## src/rtl/div_unit.sv

```systemverilog
// ---------------------------------------------------------------------------
// div_unit -- multi-cycle radix-2 restoring divider for the E stage (DIV/DIVU).
//
// An operation starts from IDLE when a divide is present in E and is not being
// annulled. The operand magnitudes are latched at that point. The unit then
// runs WIDTH restoring steps in BUSY, applies sign correction and loads the
// result as it enters DONE. While the divide is in progress it holds the
// front of the pipeline with stall_div. In DONE that stall is released, so the
// divide instruction leaves E in the same cycle that ready is high.
//
// Handshake: start is a level that the pipeline holds while it is stalled.
// ready is a one-cycle pulse, and result is valid in that cycle. result keeps
// its value until the next divide completes. Only the IDLE->BUSY edge samples
// operands. start is ignored in DONE.
//
// Ports:
//   clk        in   rising-edge clock
//   rst        in   asynchronous active-high reset
//   start      in   divide instruction present in E
//   signed_div in   1 = DIV (two's complement), 0 = DIVU
//   a, b       in   dividend / divisor (WIDTH)
//   annul      in   cancel the in-flight or starting operation
//   stall_div  out  stall request to the hazard unit (combinational)
//   ready      out  registered one-cycle result-valid pulse
//   result     out  {remainder, quotient} (2*WIDTH), goes to {HI, LO}
// ---------------------------------------------------------------------------
module div_unit #(
    parameter int WIDTH = 32,
    parameter int CNT_W = 6
) (
    input  logic               clk,
    input  logic               rst,
    input  logic               start,
    input  logic               signed_div,
    input  logic [WIDTH-1:0]   a,
    input  logic [WIDTH-1:0]   b,
    input  logic               annul,
    output logic               stall_div,
    output logic               ready,
    output logic [2*WIDTH-1:0] result
);

    typedef enum logic [1:0] {
        IDLE = 2'd0,
        BUSY = 2'd1,
        DONE = 2'd2
    } state_t;

    state_t             state_q, state_d;
    logic [CNT_W-1:0]   cnt_q, cnt_d;
    logic [WIDTH-1:0]   div_q, div_d;       // |divisor|
    logic [WIDTH-1:0]   rem_q, rem_d;       // partial remainder
    logic [WIDTH-1:0]   quo_q, quo_d;       // dividend bits shifting out, quotient bits shifting in
    logic               a_sign_q, a_sign_d; // remainder takes the dividend's sign
    logic               q_sign_q, q_sign_d;
    logic               dz_q, dz_d;         // divide by zero
    logic [2*WIDTH-1:0] result_q, result_d;
    logic               ready_q, ready_d;

    // Operand magnitudes for the start edge
    logic               a_neg, b_neg;
    logic [WIDTH-1:0]   mag_a, mag_b;

    // One restoring step
    logic [WIDTH:0]     shifted;
    logic [WIDTH:0]     diff;
    logic [WIDTH-1:0]   step_rem, step_quo;
    logic [WIDTH-1:0]   fix_rem, fix_quo;

    assign a_neg = signed_div & a[WIDTH-1];
    assign b_neg = signed_div & b[WIDTH-1];
    assign mag_a = a_neg ? (~a + 1'b1) : a;
    assign mag_b = b_neg ? (~b + 1'b1) : b;

    // The partial remainder is always below the divisor, so a WIDTH+1 bit
    // window holds the shifted value. Bit WIDTH of the difference is its sign.
    assign shifted  = {rem_q, quo_q[WIDTH-1]};
    assign diff     = shifted - {1'b0, div_q};
    assign step_rem = diff[WIDTH] ? shifted[WIDTH-1:0] : diff[WIDTH-1:0];
    assign step_quo = {quo_q[WIDTH-2:0], ~diff[WIDTH]};

    // With a zero divisor, every trial subtract succeeds. The quotient comes
    // out as all ones and the remainder as |a|. Sign correction of the
    // remainder then restores the original a. The quotient sign is not
    // applied, so the quotient stays all ones.
    assign fix_rem = a_sign_q ? (~step_rem + 1'b1) : step_rem;
    assign fix_quo = (q_sign_q & ~dz_q) ? (~step_quo + 1'b1) : step_quo;

    always_comb begin
        state_d  = state_q;
        cnt_d    = cnt_q;
        div_d    = div_q;
        rem_d    = rem_q;
        quo_d    = quo_q;
        a_sign_d = a_sign_q;
        q_sign_d = q_sign_q;
        dz_d     = dz_q;
        result_d = result_q;
        ready_d  = 1'b0;
        case (state_q)
            IDLE: begin
                if (start && !annul) begin
                    state_d  = BUSY;
                    cnt_d    = '0;
                    div_d    = mag_b;
                    quo_d    = mag_a;
                    rem_d    = '0;
                    a_sign_d = a_neg;
                    q_sign_d = signed_div & (a[WIDTH-1] ^ b[WIDTH-1]);
                    dz_d     = (b == '0);
                end
            end
            BUSY: begin
                if (annul) begin
                    state_d = IDLE;
                end else begin
                    rem_d = step_rem;
                    quo_d = step_quo;
                    cnt_d = cnt_q + CNT_W'(1);
                    if (cnt_q == CNT_W'(WIDTH - 1)) begin
                        state_d  = DONE;
                        ready_d  = 1'b1;
                        result_d = {fix_rem, fix_quo};
                    end
                end
            end
            DONE: begin
                state_d = IDLE;
            end
            default: begin
                state_d = IDLE;
            end
        endcase
    end

    always_ff @(posedge clk or posedge rst) begin
        if (rst) begin
            state_q  <= IDLE;
            cnt_q    <= '0;
            div_q    <= '0;
            rem_q    <= '0;
            quo_q    <= '0;
            a_sign_q <= 1'b0;
            q_sign_q <= 1'b0;
            dz_q     <= 1'b0;
            result_q <= '0;
            ready_q  <= 1'b0;
        end else begin
            state_q  <= state_d;
            cnt_q    <= cnt_d;
            div_q    <= div_d;
            rem_q    <= rem_d;
            quo_q    <= quo_d;
            a_sign_q <= a_sign_d;
            q_sign_q <= q_sign_d;
            dz_q     <= dz_d;
            result_q <= result_d;
            ready_q  <= ready_d;
        end
    end

    // The stall is released in DONE, so the pipeline advances in the ready cycle.
    assign stall_div = ~rst & ~annul &
                       (((state_q == IDLE) & start) | (state_q == BUSY));
    assign ready     = ready_q;
    assign result    = result_q;

endmodule
```

## config.mk

```make
export PLATFORM = asap7
export DESIGN_NAME = div_unit
export DESIGN_NICKNAME = d
export VERILOG_FILES = /design/src/rtl/div_unit.sv
export SDC_FILE = /design/constraint.sdc
export NUM_CORES = 1
export LEC_CHECK = 0
export ABC_AREA = 1
export BUFFER_PORTS_ARGS = -buffer_cell BUFx2_ASAP7_75t_R
export CORE_MARGIN = 1.5
export CORE_UTILIZATION = 62
export CORNER = WC
export CTS_CLUSTER_SIZE = 10
export DETAILED_ROUTE_END_ITERATION = 8
export PLACE_DENSITY = 0.85
export SLEW_MARGIN = 0
export SYNTH_ARGS = -nofsm -noshare
export SYNTH_HDL_FRONTEND = slang
export SYNTH_SLANG_ARGS = --single-unit
```

## constraint.sdc

```tcl
# times in ps, capacitances in fF
create_clock -name clk -period 1145 [get_ports clk]
set_clock_uncertainty 5 [all_clocks]
set_input_delay 0 -clock clk [delete_from_list [all_inputs] [get_ports clk]]
set_output_delay 0 -clock clk [all_outputs]
set_load 2 [all_outputs]
```

# Word level (Yosys, flattened, before mapping)
# Index checks and enable logic that the tools add are counted.
# word_totals
in_bits	69
register_bits	172
wordCells	68
output_inout_bits	66
# classes
n_mux	21
add_sub_neg	6
reduce_logical	9
eq_ne	5
bitwise_logic	17
# ops
op	n
$mux 32	9
$add 32x1->32 const B	4
$not 32->32	4
$pmux 32 s2	2
$sub 33x32->33	1
$logic_not 32->1	1
$mux 6	2
$pmux 6 s2	1
$and 1x1->1	7
$add 6x1->6 const B	1
$eq 6x5->1 const B	1
$mux 2	3
$reduce_and 3->1	2
$ne 2x2->1 const B	2
$not 1->1	4
$pmux 2 s2	1
$reduce_and 2->1	2
$mux 1	3
$ne 3x3->1 const B	1
$eq 2x1->1 const B	1
$logic_not 2->1	1
$reduce_bool 2->1	1
$logic_and 1x1->1	1
$logic_not 1->1	1
2 further kinds	2

# Depth between registers and ports, before layout
# Gate-level depths: netlist of the first run.
# logic_depth
ltp_word	5
depth_mapped	24
mapped_depth_nobuf	21

# Worst setup path before layout of the first run
# No wires, ideal clock.
# synth_path
path_kind	register -> register
from	register quo_q[31]
to	register result_q[23], in the netlist result[23]
path_buffers	2
path_slack_ps	298.6
setup_time_ps	34.8
arrival_time_ps	806.6
stages_incl_launch_ff	20
period_less_slack_ps	846.4
t_required_ps	1105.2
cell_sequence	DFFASRHQNx1 > INVx1 > NOR2x1 > FAx1 > INVx1 > AOI21x1 > OAI21x1 > OAI21x1 > NAND2x1 > AOI21x1 > OAI21x1 > BUFx5 > NAND2x2 > BUFx6f > AND4x1 > NAND3x1 > OAI21x1 > NAND2x1 > XOR2x2 > AO21x1
# synth_between
elab_chain_len	5
# synth_lines
item	line	text
start: declaration	53	logic [WIDTH-1:0] quo_q, quo_d;
start signal: assignment	153	quo_q <= quo_d;
$sub 33x32->33	78	assign diff = shifted - {1'b0, div_q};
$not 1->1	80	assign step_quo = {quo_q[WIDTH-2:0], ~diff[WIDTH]};
$not 32->32	87	assign fix_quo = (q_sign_q & ~dz_q) ? (~step_quo + 1'b1) : step_quo;
$add 32x1->32	87	
$mux 32	87	
end signal: assignment	157	result_q <= result_d;
end: declaration	57	logic [2*WIDTH-1:0] result_q, result_d;
# Every way passes these cells.
# A chain may end at the register's enable or synchronous reset.

# Worst setup path in the final report of the first run
# layout_path
from	register quo_q[31]
to	register result_q[63], in the netlist result[63]
# layout_between
elab_chain_len	5
# layout_lines
item	line	text
$sub 33x32->33	78	
$mux 32 (*)	79	assign step_rem = diff[WIDTH] ? shifted[WIDTH-1:0] : diff[WIDTH-1:0];
$not 32->32	86	assign fix_rem = a_sign_q ? (~step_rem + 1'b1) : step_rem;
$add 32x1->32	86	
$mux 32 (*)	86	
# Mark *: on every way between the ends. The rest lies on a longest branch, timed or not.

==> metrics, run 1 <==
share of cells above drive strength 1 0.311; Clock power frac 0.236; Crit-path slowest cell DFFASRHQNx1; dpl cell area roughly 240 sq um; Area contributors post-synth DFFASRHQNx1, XOR2x2, NOR2x1, OAI21x1, NAND2x1; synthesized flop and latch total around 170; critical path cell sequence INVx1 -> NOR2x1 -> FAx1 -> OAI21x1 -> AOI21x1 -> NAND2x1 -> AOI21x1 -> OAI21x1 -> NAND3x2 -> NAND2x2 -> BUFx5 -> OAI21x1 -> NOR2x1 -> NAND2x1 -> OAI21x1 -> NAND2x1 -> INVx1 -> AOI21x1 -> NOR2x1 -> OAI21x1; post-synthesis sequential area ratio 0.291; min Tclk post-route approximately 1000 ps; final wirelength 5410 um; ANT cells 0; CP required approximately 1200 ps; ys async rst share 1.00; largest net degree at the start of global routing 92; vias roughly 18000; Fin. Hold Viols 0; clk sinks between 150 and 200; post-DP HPWL 4030 um; Worst Tran Pin Value between 200 and 300 ps; Sw Pwr 202 uW; Layout Nets ~2400; vias in the first global route about 16000; Root Driver BUFx4; number of I/O port buffers 134; Hold WS about 2.8 ps; Peak VDD IR ~1.4 mV; Sw Share 0.402; total track usage 0.134; CP peak stage delay roughly 110 ps; Clock transition at path regs around 30 ps; H-tree depth 4; PD cells 1910 nW/um^2; status completed; Slew headroom 0.161; CTS Buffer Depth 2; GRT Residual Overflow 0; Hold Crit Class in -> reg; CP startpoint kind flip-flop; Final ANT Viol Nets 0; RSZ-0062 raised after global routing false; first-pass GRT wire length between 8000 and 9000 um; Syn Inst Count about 1800; Max-Cap Viols 0; post-synth top area share 0.291; synthesized area 224 sq um; cell taking the most area after synthesis DFFASRHQNx1; Avg Inst Size Synth approximately 0.12 sq um; DRC Markers 0; crit end category flip-flop; die footprint just under 500 sq um; area grow syn2layout 17.6%; setup TNS 0 ps; Distinct cells, synth 38; Final Instance Area around 260 sq um; dominant synthesized flop cell DFFASRHQNx1; DRT iter0 DRCs ~440; DIE WIDTH roughly 22 um; static leakage power about 2.9 uW; Wirelength per Cell between 2 and 2.5 um; final setup fails 0; I/O Pins roughly 140; Via density 7.25; Slew Limit Fails 0; Critical Path AT ~1100 ps; drt first pass iters 4; height of the die 22.0 um; Clock Latency Late Sink approximately 130 ps; Pint between 200 and 300 uW; core area ~350 sq um; Worst Path Class, Setup reg -> reg; CTS Buf Count 17; Worst Path Max Fanout 25; fmax around 1 GHz; Std-Cell Rows 69; effective utilization at floorplan 0.635; Final GP Congestion 0.620; Yosys warnings 1; CP dominant cell by count OAI21x1; final period utilization 0.886; Flop pwr share 0.310; Logic pwr share 0.454; CTS tree built
## worst paths after layout
path,slack (ps),startpoint,endpoint,depth (start not counted)
worst min register to register,78,result[2],result[2],1
max in group asynchronous,1018,rst,rem_q[13],6
worst max register to register,131,quo_q[31],result[63],20
min in group asynchronous,5,rst,div_q[30],6
worst max-delay path,131,quo_q[31],result[63],20
worst min-delay path,3,start,state_q[0],5
## cells in the mapped netlist (35+ instances only)
cell	count
BUFx2	71
DFFASRHQNx1	172
AO21x1	152
AND3x1	41
NAND2x1	188
AOI21x1	121
OAI21x1	144
AND2x2	41
XOR2x2	126
NOR2x1	230
INVx1	266
XNOR2x2	35
OA21x2	49
## state kept, by name, indices dropped and copies added (netlist names)
| register | cells |
|---|---|
| rem_q | 32 |
| state_q | 2 |
| dz_q | 1 |
| quo_q | 32 |
| ready | 1 |
| result | 64 |
| div_q | 32 |
| cnt_q | 6 |
| q_sign_q | 1 |
| a_sign_q | 1 |
## cell families (layout without fill, tap and decap cells)
| kind of cell | Yosys count | after routing | share of synthesized area |
|---|---|---|---|
| adders and majority gates | 10 | 10 | 0.00618 |
| other | 1 | 172 | 0.000195 |
| xor gates and xnor gates | 164 | 164 | 0.117 |
| buffers and inverters | 349 | 691 | 0.0800 |
| AOI/OAI and AO/OA | 527 | 527 | 0.255 |
| and+or+nand+nor | 593 | 593 | 0.250 |
| DFF | 172 | 172 | 0.291 |
## cell usage in the layout (no fill, tap or decap), types with 9 or more instances in the layout
cell	netlist	layout
AND2x2	41	41
AND3x1	41	41
AND4x1	18	18
AO21x1	152	152
AO22x1	34	34
AO32x1	12	12
AOI21x1	121	121
BUFx10	0	17
BUFx2	71	385
DFFASRHQNx1	172	172
INVx1	266	262
MAJx2	9	9
NAND2x1	188	188
NAND2x2	11	11
NAND3x1	15	15
NOR2x1	230	230
NOR2x2	15	15
OA21x2	49	49
OAI21x1	144	144
OAI22x1	13	13
OR3x1	10	10
TIEHIx1	1	172
XNOR2x2	35	35
XOR2x2	126	126
## stage by stage
| step | instances | util | setup slack (ps) | power, uW |
|---|---|---|---|---|
| 2_1_floorplan | 1987 | - | 299 | 340 |
| 3_3_place_gp | 2193 | 0.682 | 171 | 361 |
| 3_5_place_dp | 2193 | 0.682 | 148 | 365 |
| 4_1_cts | 2467 | 0.747 | 140 | 499 |
| 5_1_grt | 2467 | 0.747 | 89.8 | 518 |
| 6_report | 2467 | 0.747 | 131 | 503 |
## cell type report
class | instances | area, sq um
clock buffer | 20 | 3.82
clock inverter | 12 | 1.47
fill | 1754 | 89.4
inverter | 269 | 11.9
multi-input combinational | 1294 | 141
sequential | 172 | 65.2
tap | 138 | 4.02
tie | 172 | 7.52
timing repair buffer | 390 | 28.8
## layer usage
layer / share of wire / wire length (um) / global-route usage
M2: 0.36 / 1930 / 0.321
M3: 0.47 / 2550 / 0.261
M4: 0.15 / 811 / 0.0485
M5: 0.021 / 114 / 0.0221
M6: 0.0011 / 6 / 0.000767
M7: 0 / 0 / 0
## power by group through the flow
stage	clock network [uW]	logic, uW	registers, uW
floorplan	0	189	151
global placement	0	204	157
detailed placement	0	207	158
CTS	119	225	155
global route	123	237	157
finish	119	229	156
## timing repair
item | in CTS | in global routing
setup buffers | 0 | 0
hold buffers | 242 | 0
hold endpoints to repair | 129 | 0
## critical path: cells and delay by family (launching register included)
family / cells / cell delay (ps)
and+or+nand+nor: 8 / 378
buffers and inverters: 3 / 148
adders and majority gates: 1 / 62
DFF: 1 / 112
AOI/OAI and AO/OA: 8 / 257
Power figures use the tool's default switching activity.
==> inputs of run 2 (changes only) <==
--- a/config.mk
+++ b/config.mk
@@ -7,13 +7,16 @@
 export LEC_CHECK = 0
 export ABC_AREA = 1
 export BUFFER_PORTS_ARGS = -buffer_cell BUFx2_ASAP7_75t_R
+export CELL_PAD_IN_SITES_DETAIL_PLACEMENT = 2
+export CELL_PAD_IN_SITES_GLOBAL_PLACEMENT = 2
 export CORE_MARGIN = 1.5
-export CORE_UTILIZATION = 62
+export CORE_UTILIZATION = 40
 export CORNER = WC
 export CTS_CLUSTER_SIZE = 10
 export DETAILED_ROUTE_END_ITERATION = 8
-export PLACE_DENSITY = 0.85
+export PLACE_DENSITY = 0.83
 export SLEW_MARGIN = 0
 export SYNTH_ARGS = -nofsm -noshare
 export SYNTH_HDL_FRONTEND = slang
 export SYNTH_SLANG_ARGS = --single-unit
+export TNS_END_PERCENT = 5
==> metrics, run 2 (synthesis results as in run 1) <==
DIE WIDTH 26.7 um (+21%); DRC Markers 0 (unchanged); drt first pass iters 3 (-1); wl on M2 2740 um (+42%); setup TNS 0 ps (unchanged); final wirelength 6350 um (+17%); ANT cells 0 (unchanged); # hold bufs at CTS 206 (-15%); Clock transition at path regs 22 ps (-8 ps); first-pass GRT wire length 9690 um (+15%); I/O Pins 135 (unchanged); commonest non-fill, non-tap cell in the layout BUFx2; Worst Path Class, Setup reg -> reg; RSZ-0062 raised after global routing false; Flop pwr share 0.291 (-0.019); crit path to result[56]; Critical Path AT 1057 ps (-40 ps); CP startpoint kind flip-flop; Root Driver BUFx8; final setup fails 0 (unchanged); Critical Path Source quo_q[31]; CTS tree built; Pint 330 uW (+11%); crit end category flip-flop; post-DP HPWL 4850 um (+20%); Fin. Hold Viols 0 (unchanged); Max-Cap Viols 0 (unchanged); vias in the first global route 16900 (+3.8%); Worst Path Max Fanout 16 (-36%); fill count 3810 (+120%); critical hold path startpoint a[27]; Placed Instances 2230 (+1.7%); area grow syn2layout 17.8%; number of flip-flops in the largest register 64 (unchanged); Std-Cell Rows 87 (+26%); Reg2Reg Depth 21 (+5.0%); share of cells above drive strength 1 0.300 (-0.0108); total track usage 0.109 (-0.0248); final period utilization 0.859 (-0.0263); static leakage power 2.90 uW (+0.50%); Peak VDD IR 0.980 mV (-28%); Layout Nets 2351 (-1.5%); worst flop-to-flop path startpoint quo_q[31]; Post-CTS Setup Inserts 0 (unchanged); Slew Limit Fails 0 (unchanged); DRT iter0 DRCs 178 (-59%); number of I/O port buffers 134 (unchanged); Logic pwr share 0.421 (-0.033); largest net degree at the start of global routing 84 (-8.7%); status completed; clk sinks 172 (unchanged); Worst Tran Pin Value 268 ps (-0.703 ps); Wirelength per Cell 2.57 um (+17%); fin cells 2467 (unchanged); die footprint 712 sq um (+47%); fmax 1.02 GHz (+3.1%); GRT Residual Overflow 0 (unchanged); Clock power frac 0.288 (+0.052); DR WL M3 2980 um (+17%); min Tclk post-route 984 ps (-30.1 ps); Via density 7.05 (-2.8%); FF-to-FF setup slack 161 ps (+30 ps); vias 17400 (-2.8%); Final GP Congestion 0.587 (-5.4%); Sw Pwr 209 uW (+3.1%); Sw Share 0.385 (-0.0170); R2R Path End result[56]; most frequent cells in the layout BUFx2, INVx1, NOR2x1, NAND2x1; Hold Crit Class in -> reg; Routed M4 length 524 um (-35%); effective utilization at floorplan 0.404 (-0.231); CP required 1219 ps (-10 ps); PD cells 2050 nW/um^2 (+7.4%); Clock Latency Late Sink 122 ps (-9 ps); CTS Buf Count 17 (unchanged); height of the die 26.7 um (+21%); CTS Buffer Depth 2 (unchanged); Slew headroom 0.163 (+0.00220); Final ANT Viol Nets 0 (unchanged); H-tree depth 4 (unchanged); core area 556 sq um (+57%)
==> run 2: cell types whose count changed in the layout (fill, tap and decap cells not counted), sizes merged <==
cell  delta
BUF     -34
INV      -2
==> run 2: worst min path at each step <==
stage | endpoint | slack (ps) | cells after the start
after global routing | quo_q[1] | 0.7 | 5
after detailed placement | div_q[0] | 42 | 2
after global placement | div_q[0] | 41 | 2
after floorplan | div_q[0] | 6 | 1
after CTS | quo_q[31] | 0.7 | 6
final | quo_q[27] | 3 | 6
==> run 2: critical path, cell delays in order, from the launching register on <==
cell         delay [ps]
DFFASRHQNx1         109
INVx1                39
NOR2x1               35
FAx1                 70
INVx1                44
AOI21x1              31
OAI21x1              21
OAI21x1              44
NAND2x1              25
AOI21x1              31
OAI21x1              31
BUFx2                88
AO21x1               52
NAND2x1              54
NOR2x1               41
NAND2x1              34
OAI21x1              45
NAND2x2              48
INVx1                24
AOI21x1              22
NOR2x1               22
OAI21x1              19
==> run 2: metrics by stage <==
stage / area [sq um] / total power [uW] / hold WS (ps) / setup WS (ps) / util
after CTS: 264 / 542 / 0.650 / 164 / 0.476
after detailed placement: 242 / 371 / 41.6 / 170 / 0.435
after global routing: 264 / 562 / 0.739 / 117 / 0.476
after floorplan: 232 / 340 / 5.60 / 299 / -
final: 264 / 542 / 3.05 / 161 / 0.476
after global placement: 242 / 367 / 40.5 / 187 / 0.435
==> run 2: cell type report <==
type	instances	area, sq um	share of cell area
Tap cell	174	5.07	0.0192
Sequential cell	172	65.2	0.247
Tie cell	172	7.52	0.0285
Timing Repair Buffer	355	26.2	0.0992
Inverter	269	11.9	0.0450
Clock buffer	21	6.09	0.0231
Clock inverter	10	1.18	0.00447
Multi-Input combinational cell	1294	141	0.534
==> run 2: power by group through the flow <==
stage | registers (uW) | logic (uW) | clock network [uW]
3_3_place_gp | 158 | 209 | 0
3_5_place_dp | 159 | 212 | 0
2_1_floorplan | 151 | 189 | 0
5_1_grt | 159 | 239 | 163
6_report | 158 | 228 | 156
4_1_cts | 157 | 227 | 159
==> run 2: layer usage <==
metal / vias to the layer above / share of wire / track usage
M1: 6601 / - / -
M7: - / 0 / 0
M4: 82 / 0.083 / 0.0295
M3: 779 / 0.47 / 0.210
M6: 0 / 0 / 0
M5: 0 / 0.016 / 0.0189
M2: 9942 / 0.43 / 0.273
==> inputs of run 3 (changes only) <==
==> constraint.sdc (replaced) <==
# times in ps, capacitances in fF
create_clock -name clk -period 1145 [get_ports clk]
set_clock_uncertainty 5 [all_clocks]
set_input_delay 229 -clock clk [delete_from_list [all_inputs] [get_ports clk]]
set_output_delay 229 -clock clk [all_outputs]
set_load 2 [all_outputs]
==> metrics, run 3 (synthesis results as in run 1) <==
status completed; Slew headroom 0.147 (-0.0163); final period utilization 0.853 (-0.00577); setup TNS 0 ps (unchanged); commonest non-fill, non-tap cell in the layout INVx1; Critical Path AT 1057 ps (about the same); CTS resizes 0; Sw Pwr 209 uW (+0.29%); critical path cell sequence XOR2x2 -> NOR2x2 -> AOI21x1 -> OAI21x1 -> AOI21x1 -> INVx2 -> OAI21x1 -> BUFx2 -> AOI21x1 -> NOR2x1 -> NOR2x2 -> NAND2x2 -> NOR2x1 -> AOI21x1 -> OA21x2 -> OAI21x1 -> NAND2x2; Logic pwr share 0.403 (-0.018); crit end category flip-flop; Flop pwr share 0.298 (+0.007); number of I/O port buffers 134 (unchanged); Hold Crit Class reg -> reg; I/O Pins 135 (unchanged); fill count 3623 (-4.9%); Fin. Hold Viols 0 (unchanged); # hold bufs at CTS 0 (-100%); PD cells 2110 nW/um^2 (+3.0%); most frequent cells in the layout INVx1, NOR2x1, NAND2x1, DFFASRHQNx1, TIEHIx1; Root Driver BUFx8; DRT iter0 DRCs 253 (+42%); Sw Share 0.396 (+0.0107); Worst Path Class, Setup reg -> reg; Clock Latency Late Sink 123 ps (about the same); Layout Nets 2146 (-8.7%); Slew Limit Fails 0 (unchanged); DR WL M3 2680 um (-10%); Crit-path slowest cell DFFASRHQNx1; min Tclk post-route 977 ps (-6.61 ps); die footprint 712 sq um (unchanged); wl on M2 2690 um (-1.8%); Buffers & Inverters on Critical Path 2 (-2); Pint 317 uW (-4.1%); Via density 7.35 (+4.2%); area grow syn2layout 11.6%; final setup fails 0 (unchanged); DIE WIDTH 26.7 um (unchanged); number of flip-flops in the largest register 64 (unchanged); Peak VDD IR 1.00 mV (+2.4%); static leakage power 2.70 uW (-6.9%); Wirelength per Cell 2.63 um (+2.5%); delay-heaviest family, CP compound AO/OA/AOI/OAI gates; dpl cell area 242 sq um (about the same); CP required 1225 ps (+6 ps); ANT cells 0 (unchanged); largest net degree at the start of global routing 66 (-21%); total track usage 0.102 (-0.00654); height of the die 26.7 um (unchanged); CTS Buf Count 17 (unchanged); FF-to-FF setup slack 168 ps (+7 ps); final wirelength 5960 um (-6.0%); Std-Cell Rows 87 (unchanged); CP dominant cell by count AOI21x1; Routed M4 length 499 um (-4.8%); Max-Cap Viols 0 (unchanged); core area 556 sq um (unchanged); Post-CTS Setup Inserts 0 (unchanged); clk sinks 172 (unchanged); vias in the first global route 15800 (-6.6%); Final GP Congestion 0.609 (+3.8%); share of cells above drive strength 1 0.232 (-0.0684); DRC Markers 0 (unchanged); Clock power frac 0.299 (+0.011); CTS Buffer Depth 2 (unchanged); Worst Tran Pin Value 273 ps (+5.21 ps); RSZ-0062 raised after global routing false; drt first pass iters 4 (+1); Final Instance Area 250 sq um (-5.3%); CP startpoint kind flip-flop; Clock transition at path regs 22 ps (about the same); effective utilization at floorplan 0.404 (unchanged); CP peak stage delay 126 ps (+17 ps); CTS tree built; H-tree depth 4 (unchanged); Final ANT Viol Nets 0 (unchanged); GRT Residual Overflow 0 (unchanged); first-pass GRT wire length 9070 um (-6.4%); Worst Path Max Fanout 16 (unchanged); fmax 1.02 GHz (+0.68%); post-DP HPWL 4890 um (+0.83%); vias 16600 (-4.4%)
run 3: changes by cell type in the layout (fill, tap and decap cells not counted), sizes merged:
cell,before,now
INV,278,276
CKINVDC,1,6
BUF,376,169
run 3: area by class of cell:
class	instances	area, sq um	share of cell area
Clock buffer	19	5.72	0.0228
Clock inverter	13	2.68	0.0107
Inverter	269	11.9	0.0475
Multi-Input combinational cell	1294	141	0.563
Sequential cell	172	65.2	0.260
Tap cell	174	5.07	0.0203
Tie cell	172	7.52	0.0301
Timing Repair Buffer	150	11.2	0.0446
run 3: power groups by stage:
stage | Sequential, uW | Combinational [uW] | Clock [uW]
2_1_floorplan | 151 | 189 | 0
3_3_place_gp | 158 | 209 | 0
3_5_place_dp | 159 | 212 | 0
4_1_cts | 157 | 213 | 160
5_1_grt | 159 | 223 | 166
6_report | 158 | 213 | 158
run 3: metrics by stage:
step	std cells	power (uW)	worst slack (ps)	hold slack, ps	utilization
after global routing	2263	548	128	79.4	0.451
final	2263	528	168	77.8	0.451
after detailed placement	2231	371	175	78.5	0.435
after global placement	2231	367	188	77.9	0.435
after CTS	2263	531	166	78.4	0.451
after floorplan	1987	340	84.5	74.0	-
run 3: worst paths after layout:
kind,start,to,depth (start not counted)
worst max-delay path,div_q[23],result[53],17
worst min-delay path,result[24],result[24],1
worst max register to register,div_q[23],result[53],17
min in group asynchronous,rst,div_q[27],2
worst min register to register,result[24],result[24],1
max in group asynchronous,rst,result[10],3
run 3: routing by layer:
metal | vias up | track usage | share of wire
M1 | 6193 | - | -
M2 | 9650 | 0.264 | 0.45
M3 | 716 | 0.187 | 0.45
M4 | 71 | 0.0327 | 0.084
M5 | 0 | 0.0178 | 0.016
M6 | 0 | 0 | 0
M7 | - | 0 | 0
